This run uses the ASAP7 PDK with modified .lib files. The gates' delay, capacitance and power values were changed, so the results differ from those of the original ASAP7. The other PDK files (.lef, .gds, wire RC) are unchanged.

===== src/rtl/reg_bus_csr_responder_pkg.sv =====
// Shared register-bus types, CSR offsets and the offset decoder for component CSR blocks.
package reg_bus_csr_responder_pkg;

  typedef logic [31:0] reg_data_t;

  localparam logic [7:0] CSR_CFG_BASE  = 8'h00;
  localparam logic [7:0] CSR_CTR_BASE  = 8'h40;
  localparam logic [7:0] CSR_CTR_CLEAR = 8'h80;
  localparam logic [7:0] CSR_CTR_EN    = 8'h84;
  localparam logic [7:0] CSR_COMP_ID   = 8'h88;

  typedef enum logic [2:0] {
    CSR_NONE,
    CSR_CFG,
    CSR_CTR_LSB,
    CSR_CTR_MSB,
    CSR_CLEAR,
    CSR_EN,
    CSR_ID
  } csr_kind_e;

  typedef struct packed {
    csr_kind_e  kind;
    logic [3:0] idx;
  } csr_dec_t;

  // Index range checks are left to the caller since they depend on its parameters.
  function automatic csr_dec_t csr_decode(input logic [7:0] addr);
    csr_dec_t d;
    d.kind = CSR_NONE;
    d.idx  = addr[5:2];
    if (addr[7:6] == CSR_CFG_BASE[7:6]) begin
      d.kind = CSR_CFG;
    end else if (addr[7:6] == CSR_CTR_BASE[7:6]) begin
      d.kind = addr[2] ? CSR_CTR_MSB : CSR_CTR_LSB;
      d.idx  = {1'b0, addr[5:3]};
    end else if (addr[7:2] == CSR_CTR_CLEAR[7:2]) begin
      d.kind = CSR_CLEAR;
    end else if (addr[7:2] == CSR_CTR_EN[7:2]) begin
      d.kind = CSR_EN;
    end else if (addr[7:2] == CSR_COMP_ID[7:2]) begin
      d.kind = CSR_ID;
    end
    return d;
  endfunction

endpackage


===== src/rtl/reg_bus_csr_responder_counter.sv =====
// 64-bit wrapping event counter; clear has priority over a same-cycle increment.
module csr_counter64 (
  input  logic        clk,
  input  logic        rst,
  input  logic        en,
  input  logic        clr,
  input  logic        inc,
  output logic [63:0] value
);

  logic [63:0] cnt_q;

  always_ff @(posedge clk) begin
    if (rst) begin
      cnt_q <= '0;
    end else if (clr) begin
      cnt_q <= '0;
    end else if (en && inc) begin
      cnt_q <= cnt_q + 64'd1;
    end
  end

  assign value = cnt_q;

endmodule


===== src/rtl/reg_bus_csr_responder.sv =====
// Component-side CSR responder: config registers, event counters with atomic LSB/MSB reads,
// and a fixed two-cycle read pipeline.
module reg_bus_csr_responder
  import reg_bus_csr_responder_pkg::*;
#(
  parameter int COMP_ID = 1,
  parameter int N_CFG   = 8,
  parameter int N_CTR   = 4
) (
  input  logic               clk,
  input  logic               rst,
  input  logic               reg_bus_wvalid,
  input  logic [15:0]        reg_bus_waddr,
  input  logic [31:0]        reg_bus_wdata,
  input  logic               reg_bus_arvalid,
  input  logic [15:0]        reg_bus_araddr,
  output logic               reg_bus_rvalid,
  output reg_data_t          reg_bus_rdata,
  output logic [N_CFG*32-1:0] cfg_out,
  input  logic [N_CTR-1:0]   evt_inc
);

  csr_dec_t         wdec;
  csr_dec_t         rdec;
  logic [31:0]      cfg_q [N_CFG];
  logic [63:0]      ctr_val [N_CTR];
  logic [N_CTR-1:0] en_q;
  logic [N_CTR-1:0] clr_mask;
  logic [31:0]      shadow_q;
  logic [31:0]      shadow_nxt;
  reg_data_t        rd_val;
  logic             s1_vld;
  reg_data_t        s1_dat;
  logic             unused_addr_hi;

  assign unused_addr_hi = ^{reg_bus_waddr[15:8], reg_bus_araddr[15:8]};

  assign wdec     = csr_decode(reg_bus_waddr[7:0]);
  assign rdec     = csr_decode(reg_bus_araddr[7:0]);
  assign clr_mask = (reg_bus_wvalid && wdec.kind == CSR_CLEAR) ? reg_bus_wdata[N_CTR-1:0] : '0;

  always_ff @(posedge clk) begin
    if (rst) begin
      for (int i = 0; i < N_CFG; i++) cfg_q[i] <= '0;
      en_q <= '1;
    end else if (reg_bus_wvalid) begin
      for (int i = 0; i < N_CFG; i++) begin
        if (wdec.kind == CSR_CFG && wdec.idx == 4'(i)) cfg_q[i] <= reg_bus_wdata;
      end
      if (wdec.kind == CSR_EN) en_q <= reg_bus_wdata[N_CTR-1:0];
    end
  end

  always_comb begin
    cfg_out = '0;
    for (int i = 0; i < N_CFG; i++) cfg_out[i*32 +: 32] = cfg_q[i];
  end

  for (genvar k = 0; k < N_CTR; k++) begin : g_ctr
    csr_counter64 u_ctr (
      .clk   (clk),
      .rst   (rst),
      .en    (en_q[k]),
      .clr   (clr_mask[k]),
      .inc   (evt_inc[k]),
      .value (ctr_val[k])
    );
  end

  // An LSB read latches the matching upper half so the following MSB read is coherent.
  always_comb begin
    rd_val     = '0;
    shadow_nxt = shadow_q;
    case (rdec.kind)
      CSR_CFG: begin
        for (int i = 0; i < N_CFG; i++) begin
          if (rdec.idx == 4'(i)) rd_val = cfg_q[i];
        end
      end
      CSR_CTR_LSB: begin
        for (int k = 0; k < N_CTR; k++) begin
          if (rdec.idx == 4'(k)) begin
            rd_val = ctr_val[k][31:0];
            if (reg_bus_arvalid) shadow_nxt = ctr_val[k][63:32];
          end
        end
      end
      CSR_CTR_MSB: begin
        for (int k = 0; k < N_CTR; k++) begin
          if (rdec.idx == 4'(k)) rd_val = shadow_q;
        end
      end
      CSR_EN:  rd_val = 32'(en_q);
      CSR_ID:  rd_val = 32'(COMP_ID);
      default: rd_val = '0;
    endcase
  end

  always_ff @(posedge clk) begin
    if (rst) begin
      shadow_q       <= '0;
      s1_vld         <= 1'b0;
      s1_dat         <= '0;
      reg_bus_rvalid <= 1'b0;
      reg_bus_rdata  <= '0;
    end else begin
      shadow_q       <= shadow_nxt;
      s1_vld         <= reg_bus_arvalid;
      s1_dat         <= rd_val;
      reg_bus_rvalid <= s1_vld;
      if (s1_vld) reg_bus_rdata <= s1_dat;
    end
  end

endmodule

===== config.mk =====
export PLATFORM = asap7
export DESIGN_NAME = reg_bus_csr_responder
export DESIGN_NICKNAME = d
export VERILOG_FILES = /design/src/rtl/reg_bus_csr_responder_pkg.sv /design/src/rtl/reg_bus_csr_responder_counter.sv /design/src/rtl/reg_bus_csr_responder.sv
export SDC_FILE = /design/constraint.sdc
export NUM_CORES = 1
export LEC_CHECK = 0
export BUFFER_PORTS_ARGS = -buffer_cell BUFx2_ASAP7_75t_R
export CORE_MARGIN = 1
export CORE_UTILIZATION = 50
export CORNER = TC
export CTS_CLUSTER_SIZE = 30
export DETAILED_ROUTE_END_ITERATION = 10
export GPL_ROUTABILITY_DRIVEN = 0
export MAX_ROUTING_LAYER = M5
export PLACE_DENSITY_LB_ADDON = 0.08
export SYNTH_ARGS = -nofsm -noshare
export SYNTH_HDL_FRONTEND = slang
export SYNTH_SLANG_ARGS = --single-unit
export TC_NLDM_LIB_FILES = /design/modified/asap7sc7p5t_AO_RVT_TT_nldm_211120.lib /design/modified/asap7sc7p5t_INVBUF_RVT_TT_nldm_220122.lib /design/modified/asap7sc7p5t_OA_RVT_TT_nldm_211120.lib /design/modified/asap7sc7p5t_SIMPLE_RVT_TT_nldm_211120.lib /design/modified/asap7sc7p5t_SEQ_RVT_TT_nldm_220123.lib

===== constraint.sdc =====
# times in ps, capacitances in fF
create_clock -name clk -period 1330 [get_ports clk]
set_clock_uncertainty 15 [all_clocks]
set_input_delay 0 -clock clk [delete_from_list [all_inputs] [get_ports clk]]
set_output_delay 0 -clock clk [all_outputs]
set_load 5 [all_outputs]

===== asap7_excerpts/config.mk =====
# Excerpt of asap7/config.mk
# A value set with ?= is a default, which the design's own settings replace.
export DONT_USE_CELLS          = *x1p*_ASAP7* *xp*_ASAP7*
export DONT_USE_CELLS          += SDF* ICG*
export MIN_ROUTING_LAYER       ?= M2
export MIN_CLK_ROUTING_LAYER   ?= M4
export MAX_ROUTING_LAYER       ?= M7

===== asap7_excerpts/tech.lef =====
# Excerpt of asap7/lef/asap7_tech_1x_201209.lef
LAYER M2
  TYPE ROUTING ;
  DIRECTION HORIZONTAL ;
  WIDTH 0.018 ;
  PITCH 0.045 0.036 ;
END M2
LAYER M3
  TYPE ROUTING ;
  DIRECTION VERTICAL ;
  PITCH 0.036 ;
  WIDTH 0.018 ;
END M3
LAYER M4
  TYPE ROUTING ;
  DIRECTION HORIZONTAL ;
  PITCH 0.048 ;
  WIDTH 0.024 ;
END M4
LAYER M5
  TYPE ROUTING ;
  DIRECTION VERTICAL ;
  PITCH 0.048 ;
  WIDTH 0.024 ;
END M5
LAYER M6
  TYPE ROUTING ;
  DIRECTION HORIZONTAL ;
  PITCH 0.064 ;
  WIDTH 0.032 ;
END M6
LAYER M7
  TYPE ROUTING ;
  DIRECTION VERTICAL ;
  PITCH 0.064 ;
  WIDTH 0.032 ;
  TYPE ROUTING ;
  DIRECTION VERTICAL ;
END M7
# Excerpt of asap7/lef/asap7sc7p5t_28_R_1x_220121a.lef
SITE asap7sc7p5t
  CLASS CORE ;
  SIZE 0.054 BY 0.270 ;
END asap7sc7p5t

===== asap7_excerpts/setRC.tcl =====
# Excerpt of asap7/setRC.tcl
# kohm/um and fF/um, for estimates until the routed wires are extracted.
set_layer_rc -layer M2 -resistance 4.62311E-02 -capacitance 1.84542E-01
set_layer_rc -layer M3 -resistance 3.63251E-02 -capacitance 1.53955E-01
set_layer_rc -layer M4 -resistance 2.03083E-02 -capacitance 1.89434E-01
set_layer_rc -layer M5 -resistance 1.93005E-02 -capacitance 1.71593E-01
set_layer_rc -layer M6 -resistance 1.18619E-02 -capacitance 1.76146E-01
set_layer_rc -layer M7 -resistance 1.25311E-02 -capacitance 1.47030E-01
set_wire_rc -signal -resistance 3.23151E-02 -capacitance 1.73323E-01
set_wire_rc -clock -resistance 5.13971E-02 -capacitance 1.44549E-01

===== asap7_excerpts/modified/cells.lib =====
/* Modified .lib (not the original ASAP7 values) */
/* Excerpt of the modified library that the flow read. It holds, for a selection of cell families,
   the type with the most total area after synthesis (run 1). Some cells of the worst setup path
   after layout (run 1) are included. Some of that path's arcs have their delay table, with only the
   index points near the path's slews and loads. Of an arc's conditions, only those that set its
   delay on the path are kept. The other tables are samples, cut to their first index points. All
   files have the units and conditions of the first. Other cells, attributes and tables are omitted.
   */
/* /design/modified/asap7sc7p5t_AO_RVT_TT_nldm_211120.lib (modified) */
library (asap7sc7p5t_AO_RVT_TT_nldm_211120) {
  delay_model : table_lookup;
  capacitive_load_unit (1,ff);
  leakage_power_unit : "1pW";
  time_unit : "1ps";
  voltage_unit : "1V";
  input_threshold_pct_fall : 50;
  input_threshold_pct_rise : 50;
  nom_voltage : 0.7;
  output_threshold_pct_fall : 50;
  output_threshold_pct_rise : 50;
  slew_lower_threshold_pct_fall : 10;
  slew_lower_threshold_pct_rise : 10;
  slew_upper_threshold_pct_fall : 90;
  slew_upper_threshold_pct_rise : 90;
  lu_table_template (delay_template_7x7_x1) {
    variable_1 : input_net_transition;
    variable_2 : total_output_net_capacitance;
  }
  cell (AOI221x1_ASAP7_75t_R) {
    area : 0.20412;
    leakage_power () {
      value : 121.805;
    }
    pin (Y) {
      direction : output;
      function : "(!A1 * !B1 * !C) + (!A1 * !B2 * !C) + (!A2 * !B1 * !C) + (!A2 * !B2 * !C)";
      timing () {
        related_pin : "A1";
        timing_sense : negative_unate;
        timing_type : combinational;
        cell_rise (delay_template_7x7_x1) {
          index_1 ("5, 10");
          index_2 ("0.72, 1.44, 2.88");
          values ( \
            "14.1449, 18.387, 26.7674", \
            "15.4462, 19.7235, 28.1383" \
          );
        }
      }
    }
    pin (A1) {
      direction : input;
      capacitance : 0.882277;
    }
    pin (A2) {
      direction : input;
      capacitance : 0.835462;
    }
    pin (B1) {
      direction : input;
      capacitance : 0.88196;
    }
    pin (B2) {
      direction : input;
      capacitance : 0.841105;
    }
    pin (C) {
      direction : input;
      capacitance : 0.869254;
    }
  }
}
/* /design/modified/asap7sc7p5t_INVBUF_RVT_TT_nldm_220122.lib (modified) */
library (asap7sc7p5t_INVBUF_RVT_TT_nldm_211120) {
  lu_table_template (delay_template_7x7_x1) {
    variable_1 : input_net_transition;
    variable_2 : total_output_net_capacitance;
  }
  cell (BUFx2_ASAP7_75t_R) {
    area : 0.0729;
    leakage_power () {
      value : 210.096;
    }
    pin (Y) {
      direction : output;
      function : "A";
      timing () {
        related_pin : "A";
        timing_sense : positive_unate;
        timing_type : combinational;
        cell_rise (delay_template_7x7_x1) {
          index_1 ("5, 10, 20");
          index_2 ("1.44, 2.88");
          values ( \
            "24.5089, 29.3074", \
            "27.0816, 31.7793", \
            "31.757, 36.4864" \
          );
        }
      }
    }
    pin (A) {
      direction : input;
      capacitance : 0.496879;
    }
  }
  cell (INVx1_ASAP7_75t_R) {
    area : 0.04374;
    leakage_power () {
      value : 56.2747;
    }
    pin (Y) {
      direction : output;
      function : "!A";
      timing () {
        related_pin : "A";
        timing_sense : negative_unate;
        timing_type : combinational;
        cell_rise (delay_template_7x7_x1) {
          index_1 ("5, 10");
          index_2 ("0.72, 1.44, 2.88");
          values ( \
            "7.04529, 10.0381, 15.887", \
            "8.87335, 11.8482, 17.6592" \
          );
        }
      }
    }
    pin (A) {
      direction : input;
      capacitance : 0.706718;
    }
  }
}
/* /design/modified/asap7sc7p5t_OA_RVT_TT_nldm_211120.lib (modified) */
library (asap7sc7p5t_OA_RVT_TT_nldm_211120) {
  lu_table_template (delay_template_7x7_x1) {
    variable_1 : input_net_transition;
    variable_2 : total_output_net_capacitance;
  }
  power_lut_template (power_template_7x7_x1) {
    variable_1 : input_transition_time;
    variable_2 : total_output_net_capacitance;
  }
  cell (OAI21x1_ASAP7_75t_R) {
    area : 0.11664;
    leakage_power () {
      value : 229.739;
    }
    pin (Y) {
      direction : output;
      function : "(!A1 * !A2) + (!B)";
      timing () {
        related_pin : "A1";
        timing_sense : negative_unate;
        timing_type : combinational;
        cell_rise (delay_template_7x7_x1) {
          index_1 ("5, 10, 20");
          index_2 ("0.72, 1.44");
          values ( \
            "15.1875, 19.3767", \
            "17.4174, 21.6487", \
            "22.0429, 26.4938" \
          );
        }
      }
      internal_power () {
        related_pin : "B";
        when : "(!A1 * A2)";
        rise_power (power_template_7x7_x1) {
          index_1 ("5, 10");
          index_2 ("0.72, 1.44");
          values ( \
            "0.255012, 0.257751", \
            "0.247584, 0.252545" \
          );
        }
      }
    }
    pin (A1) {
      direction : input;
      capacitance : 1.09015;
    }
    pin (A2) {
      direction : input;
      capacitance : 0.933447;
    }
    pin (B) {
      direction : input;
      capacitance : 1.22568;
    }
  }
}
/* /design/modified/asap7sc7p5t_SIMPLE_RVT_TT_nldm_211120.lib (modified) */
library (asap7sc7p5t_SIMPLE_RVT_TT_nldm_211120) {
  lu_table_template (delay_template_7x7_x1) {
    variable_1 : input_net_transition;
    variable_2 : total_output_net_capacitance;
  }
  power_lut_template (power_template_7x7_x1) {
    variable_1 : input_transition_time;
    variable_2 : total_output_net_capacitance;
  }
  cell (AND2x2_ASAP7_75t_R) {
    area : 0.08748;
    leakage_power () {
      value : 235.164;
    }
    pin (Y) {
      direction : output;
      function : "(A * B)";
      timing () {
        related_pin : "B";
        timing_sense : positive_unate;
        timing_type : combinational;
        cell_rise (delay_template_7x7_x1) {
          index_1 ("5, 10, 20, 40");
          index_2 ("1.44, 2.88, 5.76");
          values ( \
            "25.7852, 30.5896, 38.9592", \
            "27.9859, 32.781, 41.1208", \
            "32.0398, 36.7996, 45.1641", \
            "38.8168, 43.693, 52.1538" \
          );
        }
      }
    }
    pin (A) {
      direction : input;
      capacitance : 0.497826;
    }
    pin (B) {
      direction : input;
      capacitance : 0.542112;
    }
  }
  cell (NAND2x1_ASAP7_75t_R) {
    area : 0.08748;
    leakage_power () {
      value : 104.008;
    }
    pin (Y) {
      direction : output;
      function : "(!A) + (!B)";
      timing () {
        related_pin : "A";
        timing_sense : negative_unate;
        timing_type : combinational;
        cell_rise (delay_template_7x7_x1) {
          index_1 ("5, 10");
          index_2 ("0.72, 1.44");
          values ( \
            "9.75447, 12.5408", \
            "11.3669, 14.2448" \
          );
        }
      }
    }
    pin (A) {
      direction : input;
      capacitance : 0.930772;
    }
    pin (B) {
      direction : input;
      capacitance : 0.930911;
    }
  }
  cell (NOR2x1_ASAP7_75t_R) {
    area : 0.08748;
    leakage_power () {
      value : 88.6278;
    }
    pin (Y) {
      direction : output;
      function : "(!A * !B)";
      timing () {
        related_pin : "A";
        timing_sense : negative_unate;
        timing_type : combinational;
        cell_rise (delay_template_7x7_x1) {
          index_1 ("5, 10, 20");
          index_2 ("0.72, 1.44");
          values ( \
            "13.8642, 18.0554", \
            "16.1104, 20.3346", \
            "19.6766, 24.377" \
          );
        }
      }
    }
    pin (A) {
      direction : input;
      capacitance : 0.941278;
    }
    pin (B) {
      direction : input;
      capacitance : 0.956149;
    }
  }
  cell (OR3x1_ASAP7_75t_R) {
    area : 0.08748;
    leakage_power () {
      value : 94.835;
    }
    pin (Y) {
      direction : output;
      function : "(A) + (B) + (C)";
    }
    pin (A) {
      direction : input;
      capacitance : 0.550103;
    }
    pin (B) {
      direction : input;
      capacitance : 0.514348;
    }
    pin (C) {
      direction : input;
      capacitance : 0.514614;
    }
  }
  cell (OR5x1_ASAP7_75t_R) {
    area : 0.11664;
    pin (Y) {
      direction : output;
      function : "(A) + (B) + (C) + (D) + (E)";
      timing () {
        related_pin : "C";
        timing_sense : positive_unate;
        timing_type : combinational;
        cell_fall (delay_template_7x7_x1) {
          index_1 ("40, 80");
          index_2 ("5.76, 11.52");
          values ( \
            "99.4995, 127.222", \
            "108.769, 136.713" \
          );
        }
      }
    }
    pin (A) {
      direction : input;
      capacitance : 0.480495;
    }
    pin (B) {
      direction : input;
      capacitance : 0.43679;
    }
    pin (C) {
      direction : input;
      capacitance : 0.435246;
    }
    pin (D) {
      direction : input;
      capacitance : 0.435831;
    }
    pin (E) {
      direction : input;
      capacitance : 0.470528;
    }
  }
  cell (XOR2x2_ASAP7_75t_R) {
    area : 0.16038;
    leakage_power () {
      value : 320.655;
    }
    pin (Y) {
      direction : output;
      function : "(A * !B) + (!A * B)";
      timing () {
        related_pin : "B";
        timing_sense : negative_unate;
        timing_type : combinational;
        when : "A";
        cell_rise (delay_template_7x7_x1) {
          index_1 ("80, 160");
          index_2 ("1.44, 2.88");
          values ( \
            "65.522, 70.2949", \
            "80.5722, 85.3782" \
          );
        }
      }
      internal_power () {
        related_pin : "B";
        when : "!A";
        rise_power (power_template_7x7_x1) {
          index_1 ("5, 10");
          index_2 ("1.44, 2.88");
          values ( \
            "0.245593, 0.253274", \
            "0.242117, 0.250222" \
          );
        }
      }
    }
    pin (A) {
      direction : input;
      capacitance : 0.884004;
    }
    pin (B) {
      direction : input;
      capacitance : 0.93315;
    }
  }
}
/* /design/modified/asap7sc7p5t_SEQ_RVT_TT_nldm_220123.lib (modified) */
library (asap7sc7p5t_SEQ_RVT_TT_nldm_220123) {
  lu_table_template (delay_template_7x7) {
    variable_1 : input_net_transition;
    variable_2 : total_output_net_capacitance;
  }
  power_lut_template (passive_power_template_7x1) {
    variable_1 : input_transition_time;
  }
  cell (DFFHQNx1_ASAP7_75t_R) {
    area : 0.2916;
    leakage_power () {
      value : 291.766;
    }
    pin (QN) {
      direction : output;
      function : "IQN";
      timing () {
        related_pin : "CLK";
        timing_sense : non_unate;
        timing_type : rising_edge;
        cell_fall (delay_template_7x7) {
          index_1 ("10, 20, 40, 80");
          index_2 ("2.88, 5.76");
          values ( \
            "86.7768, 104.547", \
            "91.4546, 109.229", \
            "99.5024, 117.28", \
            "110.572, 128.361" \
          );
        }
      }
    }
    pin (CLK) {
      direction : input;
      capacitance : 0.574431;
      internal_power () {
        when : "(!D * !QN)";
        fall_power (passive_power_template_7x1) {
          index_1 ("5, 10");
          values ( \
            "0.482023, 0.47914" \
          );
        }
      }
    }
    pin (D) {
      direction : input;
      capacitance : 0.676175;
    }
    ff (IQN,IQNN) {
      clocked_on : "CLK";
      next_state : "!D";
    }
  }
}

(results with the modified .lib)
-- Use of the excerpt's cells after synthesis (run 1)
- instances and area (cell type ; count ; area (µm²)):
    DFFHQNx1 ; 614 ; 179.042
    OAI21x1 ; 273 ; 31.843
    XOR2x2 ; 148 ; 23.736
    OR3x1 ; 229 ; 20.033
    BUFx2 ; 257 ; 18.735
    INVx1 ; 384 ; 16.796
    AND2x2 ; 182 ; 15.921
    NAND2x1 ; 158 ; 13.822
    OR5x1 ; 94 ; 10.964
    AOI221x1 ; 33 ; 6.736
    NOR2x1 ; 45 ; 3.937
    other types (27) ; 1074 ; 120.387
    total ; 3491 ; 461.953

-- Worst setup path after layout (run 1), arc by arc
Loads are pin plus wire capacitance. Wire resistance can move a delay away from a plain table lookup.
- path kind: reg2reg
- clock arrival at the launching flip-flop: 142.0 ps
- arc by arc (cell type ; arc ; edge in and out ; wire delay to the input (ps) ; slew at the input (ps) ; load (fF) ; cell delay (ps) ; arrival at the output (ps)):
    DFFHQNx1 ; CLK -> QN ; rise -> fall ; 0.0 ; 24.3 ; 4.67 ; 104.1 ; 246.1
    OR5x1 ; A -> Y ; fall -> fall ; 0.3 ; 69.5 ; 3.18 ; 87.4 ; 333.8
    OR4x1 ; C -> Y ; fall -> fall ; 0.5 ; 47.6 ; 4.21 ; 80.4 ; 414.7
    OR5x1 ; C -> Y ; fall -> fall ; 0.9 ; 54.7 ; 10.85 ; 126.0 ; 541.6
    OR4x1 ; C -> Y ; fall -> fall ; 3.3 ; 120.9 ; 8.51 ; 114.2 ; 659.1
    XOR2x2 ; B -> Y ; fall -> rise ; 2.9 ; 96.9 ; 0.65 ; 66.1 ; 728.1
    AND2x2 ; B -> Y ; rise -> rise ; 0.1 ; 14.1 ; 0.76 ; 27.4 ; 755.5
- data arrival time: 755.6 ps
- data required time: 1433.6 ps
- slack: 678.0 ps

(results with the modified .lib)
==> flow_summary.toml, run 1 <==
[status]
outcome = "finished, final reports clean"

[floorplanning]
dieArea_mm2 = 0.00105
fp-row-count = 112
core-area_um2 = 918
die_w_um = 32.4
die_h_um = 32.4
io-pin-count = 361
start_util = 0.503

[finish]
nNetsFinal = 3958
fill_cells = 4720
final_common_cell = "DFFHQNx1"
final_util = 0.561
diodes = 0
layout-drive-gt1-share = 0.411
fin_area_um2 = 514
syn2layout_area_growth_pct = 11.4
final_cell_mix = "DFFHQNx1, BUFx2, INVx1"

[grt]
track_usage = 0.203
grt_max_degree = 67
grt_pass1_wl_mm = 20.1
overflow = 0
grt_pass1_vias = 32000

[drt]
drc = 0
viasPerCell = 8.83
postRouteAntennaNets = 0
route.vias.total = 37100
wire_per_inst_um = 3.36
drtPass1Iterations = 8
wirelength_mm = 14.1
drt-initial-drc-count = 987

[yosys]
post_synth_num_cell_types = 38
ys_top_cells_by_area = "DFFHQNx1, OAI21x1, OA21x2, XOR2x2, OR3x1"
ys_seq_area_frac = 0.388
synth.net_count = 3563
avgSynthCellArea_um2 = 0.132
synth_largest_area_cell = "DFFHQNx1"
syn_area_um2 = 462
yosys_warnings = 1
netlist_instances = 3491
ys_ff_latch = 614
synth_top_area_frac = 0.388

[placed_design]
place_area_um2 = 479
dp_hpwl_mm = 10.0
numPortBuffers = 340

[timing]
period_minus_slack_ps = 652
hold_viol_final = 0
max_slew_margin = 0.0731
max_clock_freq_ghz = 1.53
hold_ws_ps = 8.35
grt_setup_unrepaired = "false"
worst_pin_slew_ps = 297
slew_viol_final = 0
tns_ps = 0
fin_crit_sh = 0.490
setup-violations-final = 0

[worst_setup_path]
start_kind = "flip-flop"
worstPathRequired_ps = 1434
critPathKind = "flip-flop to flip-flop"
cp_data_arrival_time_ps = 756
worst-path-max-fanout = 14
cp-end-kind = "flip-flop"

[power_and_ir_drop]
p_per_area_mw_per_mm2 = 1850
p_leak_nw = 723
power_mw = 0.952
ir_worst_vdd_mv = 0.904

[clock_tree]
clk_latency_ps = 145
path_clk_slew_ps = 24
cts_tree = "built"
cts_buffers = 40
ctsRootBufferMaster = "BUFx8"
clock_sinks = 614
clock_path_buffers = 3
h-tree-depth = 2
cts_setup_buffers = 0
cts_hold_buffers = 245

[run]
maxCapViolations = 0

[worst_hold_path]
min_path_type = "primary input to flip-flop"
## logic make-up (layout without fill, tap and decap cells)
| logic type | after synthesis | after routing | synth area share |
|---|---|---|---|
| xor gates and xnor gates | 162 | 162 | 0.0562 |
| AOI/OAI and AO/OA | 957 | 957 | 0.253 |
| DFF | 614 | 614 | 0.388 |
| buffers and inverters | 654 | 1078 | 0.0798 |
| and+or+nand+nor | 1104 | 1104 | 0.223 |
## routing by layer
layer	wire length [µm]	track usage	up-vias
M3	6260	0.289	2987
M4	1890	0.0580	412
M7	0	-	-
M6	0	-	0
M1	-	-	13200
M2	5450	0.382	20400
M5	504	0.0369	0
## synthesized netlist by cell type
cell type    n
DFFHQNx1   614
INVx1      384
OAI21x1    273
OA21x2     272
BUFx2      257
OR3x1      229
OR4x1      195
AND2x2     182
NAND2x1    158
XOR2x2     148
OA211x2    142
AND3x1     124
OR5x1       94
OR2x2       50
NOR2x1      45
OA22x2      42
OAI22x1     41
AOI221x1    33
AO32x1      27
AO222x2     25
OA222x2     25
AO22x1      22
AO21x1      18
AO221x1     17
AND4x1      15
XNOR2x2     14
BUFx3       10
AOI21x1      9
AND2x4       4
AOI22x1      4
OA221x2      4
BUFx6f       3
NAND3x1      3
AND3x2       2
AO211x2      2
NOR3x1       2
AND5x1       1
AOI211x1     1
## worst max-delay path: stages, from the launching register on
cell      delay, ps
DFFHQNx1        104
OR5x1            87
OR4x1            80
OR5x1           126
OR4x1           114
XOR2x2           66
AND2x2           27
## flip-flops by register name, indices dropped and copies added (netlist names)
signal             cells
g_ctr.u_ctr.value    256
cfg_q                256
reg_bus_rvalid         1
shadow_q              32
en_q                   4
s1_dat                32
s1_vld                 1
reg_bus_rdata         32
## power by group
part / switching [mW] / total (mW) / internal (mW)
Combinational: 0.0534 / 0.0747 / 0.0208
Sequential: 0.00515 / 0.467 / 0.462
Clock: 0.227 / 0.410 / 0.184
Total: 0.285 / 0.952 / 0.666
## final timing paths
check,end,slack (ps),from,cells after the start
max,g_ctr[1].u_ctr.value[54],678,g_ctr[1].u_ctr.value[6],6
min,cfg_q[1][3],8,reg_bus_wdata[3],6
max reg2reg,g_ctr[1].u_ctr.value[54],678,g_ctr[1].u_ctr.value[6],6
min reg2reg,g_ctr[2].u_ctr.value[24],68,g_ctr[2].u_ctr.value[24],1
## layout make-up
type | instances | area [µm²] | share of cell area
inverter | 384 | 16.8 | 0.0327
tap | 281 | 8.19 | 0.0159
clock inverter | 9 | 0.714 | 0.00139
clock buffer | 62 | 16.9 | 0.0329
multi-input combinational | 2223 | 246 | 0.478
sequential | 614 | 179 | 0.348
timing repair buffer | 623 | 46.7 | 0.0908
## per-stage QoR
step / std cells / setup slack, ps
detailed placement: 3880 / 628
global route: 4196 / 666
floorplan: 3491 / 780
CTS: 4196 / 688
global placement: 3880 / 631
finish: 4196 / 678
Note: power is estimated with default switching activity, not from simulation.
==> inputs of run 2 (changes only) <==
clock period = 620 ps   (was 1330 ps; I/O delays follow)
(results with the modified .lib)
==> run 2 against run 1 <==
  * Clock-buffer cell count fell by 7
  * Clock power up 120%
  * Register-to-register slack got worse by 650 ps
  * Global-route usage rose by 0.072 points
  * Combinational power is 120% higher
  * Critical path type unchanged
  * Largest cell class unchanged
==> flow_summary.toml, run 2 (synthesis results as in run 1) <==
[finish]
final_common_cell = "DFFHQNx1"
layout-drive-gt1-share = 0.425
nNetsFinal = 4056
final_cell_mix = "DFFHQNx1, BUFx2, INVx1"
fill_cells = 4705
fin_area_um2 = 524
final_util = 0.570
diodes = 0
syn2layout_area_growth_pct = 13.3

[worst_setup_path]
worstPathRequired_ps = 726
rrSetupSlack_ps = 33
crit_path_top_delay_cell = "DFFHQNx1"
slowest_delay_ps = 93
cp_data_arrival_time_ps = 693
crit_chain = "OR5x1, OR5x1, BUFx3, OR3x1, OR4x1, XOR2x2, AND2x2"
critPathKind = "flip-flop to flip-flop"
r2r_end = "g_ctr[3].u_ctr.value[21]"
cp-end-kind = "flip-flop"
start_kind = "flip-flop"
worst-path-max-fanout = 8
r2r-start = "g_ctr[3].u_ctr.value[2]"
reg2reg_depth = 7
cpMostUsedCell = "OR5x1"

[drt]
wire_per_inst_um = 3.31
drt-initial-drc-count = 1094
drtPass1Iterations = 4
drc = 0
route.vias.total = 37500
postRouteAntennaNets = 0
viasPerCell = 8.73
wirelength_mm = 14.2

[floorplanning]
core-area_um2 = 918
die_w_um = 32.4
fp-row-count = 112
die_h_um = 32.4
start_util = 0.503
dieArea_mm2 = 0.00105
io-pin-count = 361

[power_and_ir_drop]
p_leak_nw = 752
p_per_area_mw_per_mm2 = 3920
ir_worst_vdd_mv = 2.27

[clock_tree]
path_clk_slew_ps = 27
clk_latency_ps = 146
cts_setup_buffers = 0
clock_sinks = 614
cts_buffers = 40
cts_tree = "built"
clock_path_buffers = 3
ctsRootBufferMaster = "BUFx8"
h-tree-depth = 2

[timing]
period_minus_slack_ps = 587
slew_viol_final = 0
grt_setup_unrepaired = "false"
max_clock_freq_ghz = 1.70
tns_ps = 0
fin_crit_sh = 0.947
hold_viol_final = 0
hold_ws_ps = 6.70
max_slew_margin = 0.141
setup-violations-final = 0
worst_pin_slew_ps = 275

[placed_design]
dp_hpwl_mm = 10.4
numPortBuffers = 340
place_area_um2 = 488

[worst_hold_path]
whs_path_depth = 7
min_to = "g_ctr[3].u_ctr.value[3]"
min_path_type = "primary input to flip-flop"
worstHoldStart = "evt_inc[3]"

[grt]
grt_max_degree = 77
track_usage = 0.204
overflow = 0
grt_pass1_wl_mm = 20.1
grt_pass1_vias = 32300

[run]
maxCapViolations = 0

[status]
outcome = "finished, final reports clean"
## run 2: cell types whose count changed in the layout (fill, tap and decap cells not counted), sizes merged
cell / change
BUF: +91
INV: +6
## run 2: power breakdown
part / switching, mW / internal, mW
combinational: 0.115 / 0.0467
sequential: 0.0113 / 0.990
clock: 0.501 / 0.388
## run 2: worst max-delay path by stage
stage,depth (start not counted),slack [ps],from,endpoint
after floorplan,7,70,g_ctr[1].u_ctr.value[1],g_ctr[1].u_ctr.value[44]
after global routing,7,24,g_ctr[3].u_ctr.value[2],g_ctr[3].u_ctr.value[21]
after detailed placement,7,42,g_ctr[3].u_ctr.value[2],g_ctr[3].u_ctr.value[21]
after global placement,6,48,g_ctr[3].u_ctr.value[2],g_ctr[3].u_ctr.value[62]
after CTS,7,40,g_ctr[3].u_ctr.value[2],g_ctr[3].u_ctr.value[21]
final,7,33,g_ctr[3].u_ctr.value[2],g_ctr[3].u_ctr.value[21]
## run 2: metrics by stage
stage	power (mW)	setup slack, ps	cells
floorplan	1.14	69.9	3491
global placement	1.18	47.6	3974
detailed placement	1.19	41.9	3974
CTS	2.05	39.8	4293
global route	2.09	24.0	4293
finish	2.05	32.8	4293
## run 2: final cells by class
cell class / instances / area [µm²] / area share
inverters: 384 / 16.8 / 0.0321
flip-flops and latches: 614 / 179 / 0.342
clock inverters: 15 / 1.34 / 0.00256
clock buffers: 55 / 16.2 / 0.0310
multi-input cells: 2223 / 246 / 0.470
repair buffers: 721 / 55.8 / 0.107
well taps: 281 / 8.19 / 0.0157
## run 2: metal layers
layer  track usage  part of all wire  wire (µm)  up-vias
M1               -                 -          -    13400
M2           0.385              0.39       5460    20700
M3           0.291              0.45       6340     2963
M4          0.0541              0.13       1860      407
M5          0.0385             0.037        523        0
M6               -                 0          0        0
M7               -                 0          0        -
## run 2: worst max-delay path, delay by kind of cell, from the launching register on
family | cells | cell delay [ps]
xor gates and xnor gates | 1 | 53
buffers and inverters | 1 | 54
DFF | 1 | 93
and+or+nand+nor | 5 | 348
## run 2: what timing repair did
item                                   in CTS  in global routing
endpoints found under the hold margin     356                  0
resized for setup                           0                  0
hold buffers                              249                  0
==> inputs of run 3 (changes only) <==
CORE_UTILIZATION = 30   (was 50)
clock period = 510 ps   (was 620 ps; I/O delays follow)
(results with the modified .lib)
==> run 3 against run 2 <==
  * The run now ends with negative setup slack unresolved
  * Die area up 62%
  * Global-route usage down 5.3 points
  * Clock power up 27%
  * Cell area up 6.9%
  * Critical path type unchanged
  * Critical endpoint unchanged
  * Highest routed layer unchanged
==> flow_summary.toml, run 3 (synthesis results as in run 1) <==
[drt]
drt-initial-drc-count = 630
drtPass1Iterations = 4
postRouteAntennaNets = 0
viasPerCell = 8.26
wirelength_mm = 17.2
route.vias.total = 39100
drc = 0
wire_per_inst_um = 3.63

[finish]
fill_cells = 7637
fin_cells = 4729
syn2layout_area_growth_pct = 21.2
nNetsFinal = 4405
final_common_cell = "BUFx2"
layout-drive-gt1-share = 0.474
final_cell_mix = "BUFx2, DFFHQNx1, INVx1"
diodes = 0

[worst_setup_path]
reg2reg_depth = 7
worstPathRequired_ps = 625
cp_data_arrival_time_ps = 673
crit_chain = "OR5x1, OR5x1, BUFx3, OR3x2, OR4x1, XOR2x2, AND2x2"
cp-end-kind = "flip-flop"
critPathKind = "flip-flop to flip-flop"
slowest_delay_ps = 96
r2r_end = "g_ctr[3].u_ctr.value[21]"
critPathLaunch = "g_ctr[3].u_ctr.value[4]"
critPathCapture = "g_ctr[3].u_ctr.value[21]"
crit_path_top_delay_cell = "OR5x1"
r2r-start = "g_ctr[3].u_ctr.value[4]"
worst-path-max-fanout = 7
start_kind = "flip-flop"
rrSetupSlack_ps = -48
cpMostUsedCell = "OR5x1"

[grt]
grt_pass1_wl_mm = 23.5
overflow = 0
grt_pass1_vias = 33200
track_usage = 0.151
grt_max_degree = 68

[placed_design]
dp_hpwl_mm = 12.8
dp.cells = 4317
numPortBuffers = 340

[floorplanning]
io-pin-count = 361
die_w_um = 41.2
dieArea_mm2 = 0.00170
fp-row-count = 145
die_h_um = 41.2
start_util = 0.301
core-area_mm2 = 0.00153

[clock_tree]
clock_sinks = 614
cts_tree = "built"
ctsRootBufferMaster = "BUFx8"
clk_latency_ps = 159
path_clk_slew_ps = 24
clock_path_buffers = 3
h-tree-depth = 2
cts_buffers = 43

[timing]
fin_ws_ps = -47.7
max_clock_freq_ghz = 1.79
tns_ps = -837
grt_setup_unrepaired = "true"
period_minus_slack_ps = 558
slew_viol_final = 0
fin_crit_sh = 1.09
worst_pin_slew_ps = 262
max_slew_margin = 0.181
setup-violations-final = 51
hold_viol_final = 0

[worst_hold_path]
min_path_type = "primary input to flip-flop"
worstHoldStart = "evt_inc[3]"

[power_and_ir_drop]
power_mw = 2.57
ir_worst_vdd_mv = 2.27
p_per_area_mw_per_mm2 = 4590
p_leak_nw = 861

[status]
violations = "negative setup slack"
outcome = "finished, violations left"

[run]
maxCapViolations = 0
## run 3: changes by cell type in the layout (fill, tap and decap cells not counted), moves of 4 or more
cell | previous run | this run
BUFx3 | 113 | 377
BUFx2 | 588 | 643
BUFx6f | 21 | 52
BUFx10 | 7 | 13
OR5x1 | 94 | 89
OR5x2 | 0 | 5
INVx3 | 9 | 5
OR3x1 | 229 | 225
OR3x2 | 0 | 4
OR4x2 | 0 | 4
## run 3: worst min path at each step
stage                                    endpoint  slack, ps  cells past startpoint
after floorplan                            s1_vld         -7                      1
after global placement                     s1_vld         26                      2
after detailed placement                   s1_vld         26                      2
after CTS                            cfg_q[1][77]        0.1                      7
after global routing                cfg_q[1][109]          3                      7
final                     g_ctr[3].u_ctr.value[3]          6                      7
## run 3: routing by layer
layer	vias to the layer above	track usage	routed length, µm
M1	14100	-	-
M2	22600	0.303	7780
M3	2060	0.217	7700
M4	293	0.0301	1360
M5	0	0.0162	337
M6	0	-	0
M7	-	-	0
## run 3: critical path, delay by kind of cell (launching register included)
family	cells	cell delay, ps
flip-flops	1	79
XOR/XNOR	1	52
buffers and inverters	1	52
AND/OR/NAND/NOR	5	332
## run 3: what timing repair did
action | in CTS | in global routing
gates cloned | 1 | 2
setup buffers | 12 | 14
pin swaps | 46 | 39
resized for setup | 22 | 7
hold buffers | 305 | 0
hold endpoints to repair | 537 | 0
setup endpoints to repair | 82 | 104
## run 3: through the flow
step	hold slack [ps]	setup WS [ps]	utilization	area [µm²]
CTS	0.105	-42.5	0.363	558
finish	5.61	-47.7	0.365	560
floorplan	-6.81	-32.9	-	462
global route	3.49	-61.6	0.365	560
global placement	26.0	-47.1	0.335	515
detailed placement	25.9	-47.5	0.335	515
## run 3: layout make-up
type	count	area [µm²]	share of cell area
repair buffers	1065	87.3	0.156
flip-flops and latches	614	179	0.320
clock buffers	68	17.5	0.0312
multi-input cells	2225	247	0.441
well taps	363	10.6	0.0189
inverters	384	16.8	0.0301
clock inverters	10	1.71	0.00305
## run 3: power breakdown
part	switching, mW	leakage (nW)	internal, mW	total, mW
Combinational	0.151	646	0.0652	0.217
Sequential	0.0124	171	1.20	1.22
Clock	0.634	43.4	0.499	1.13
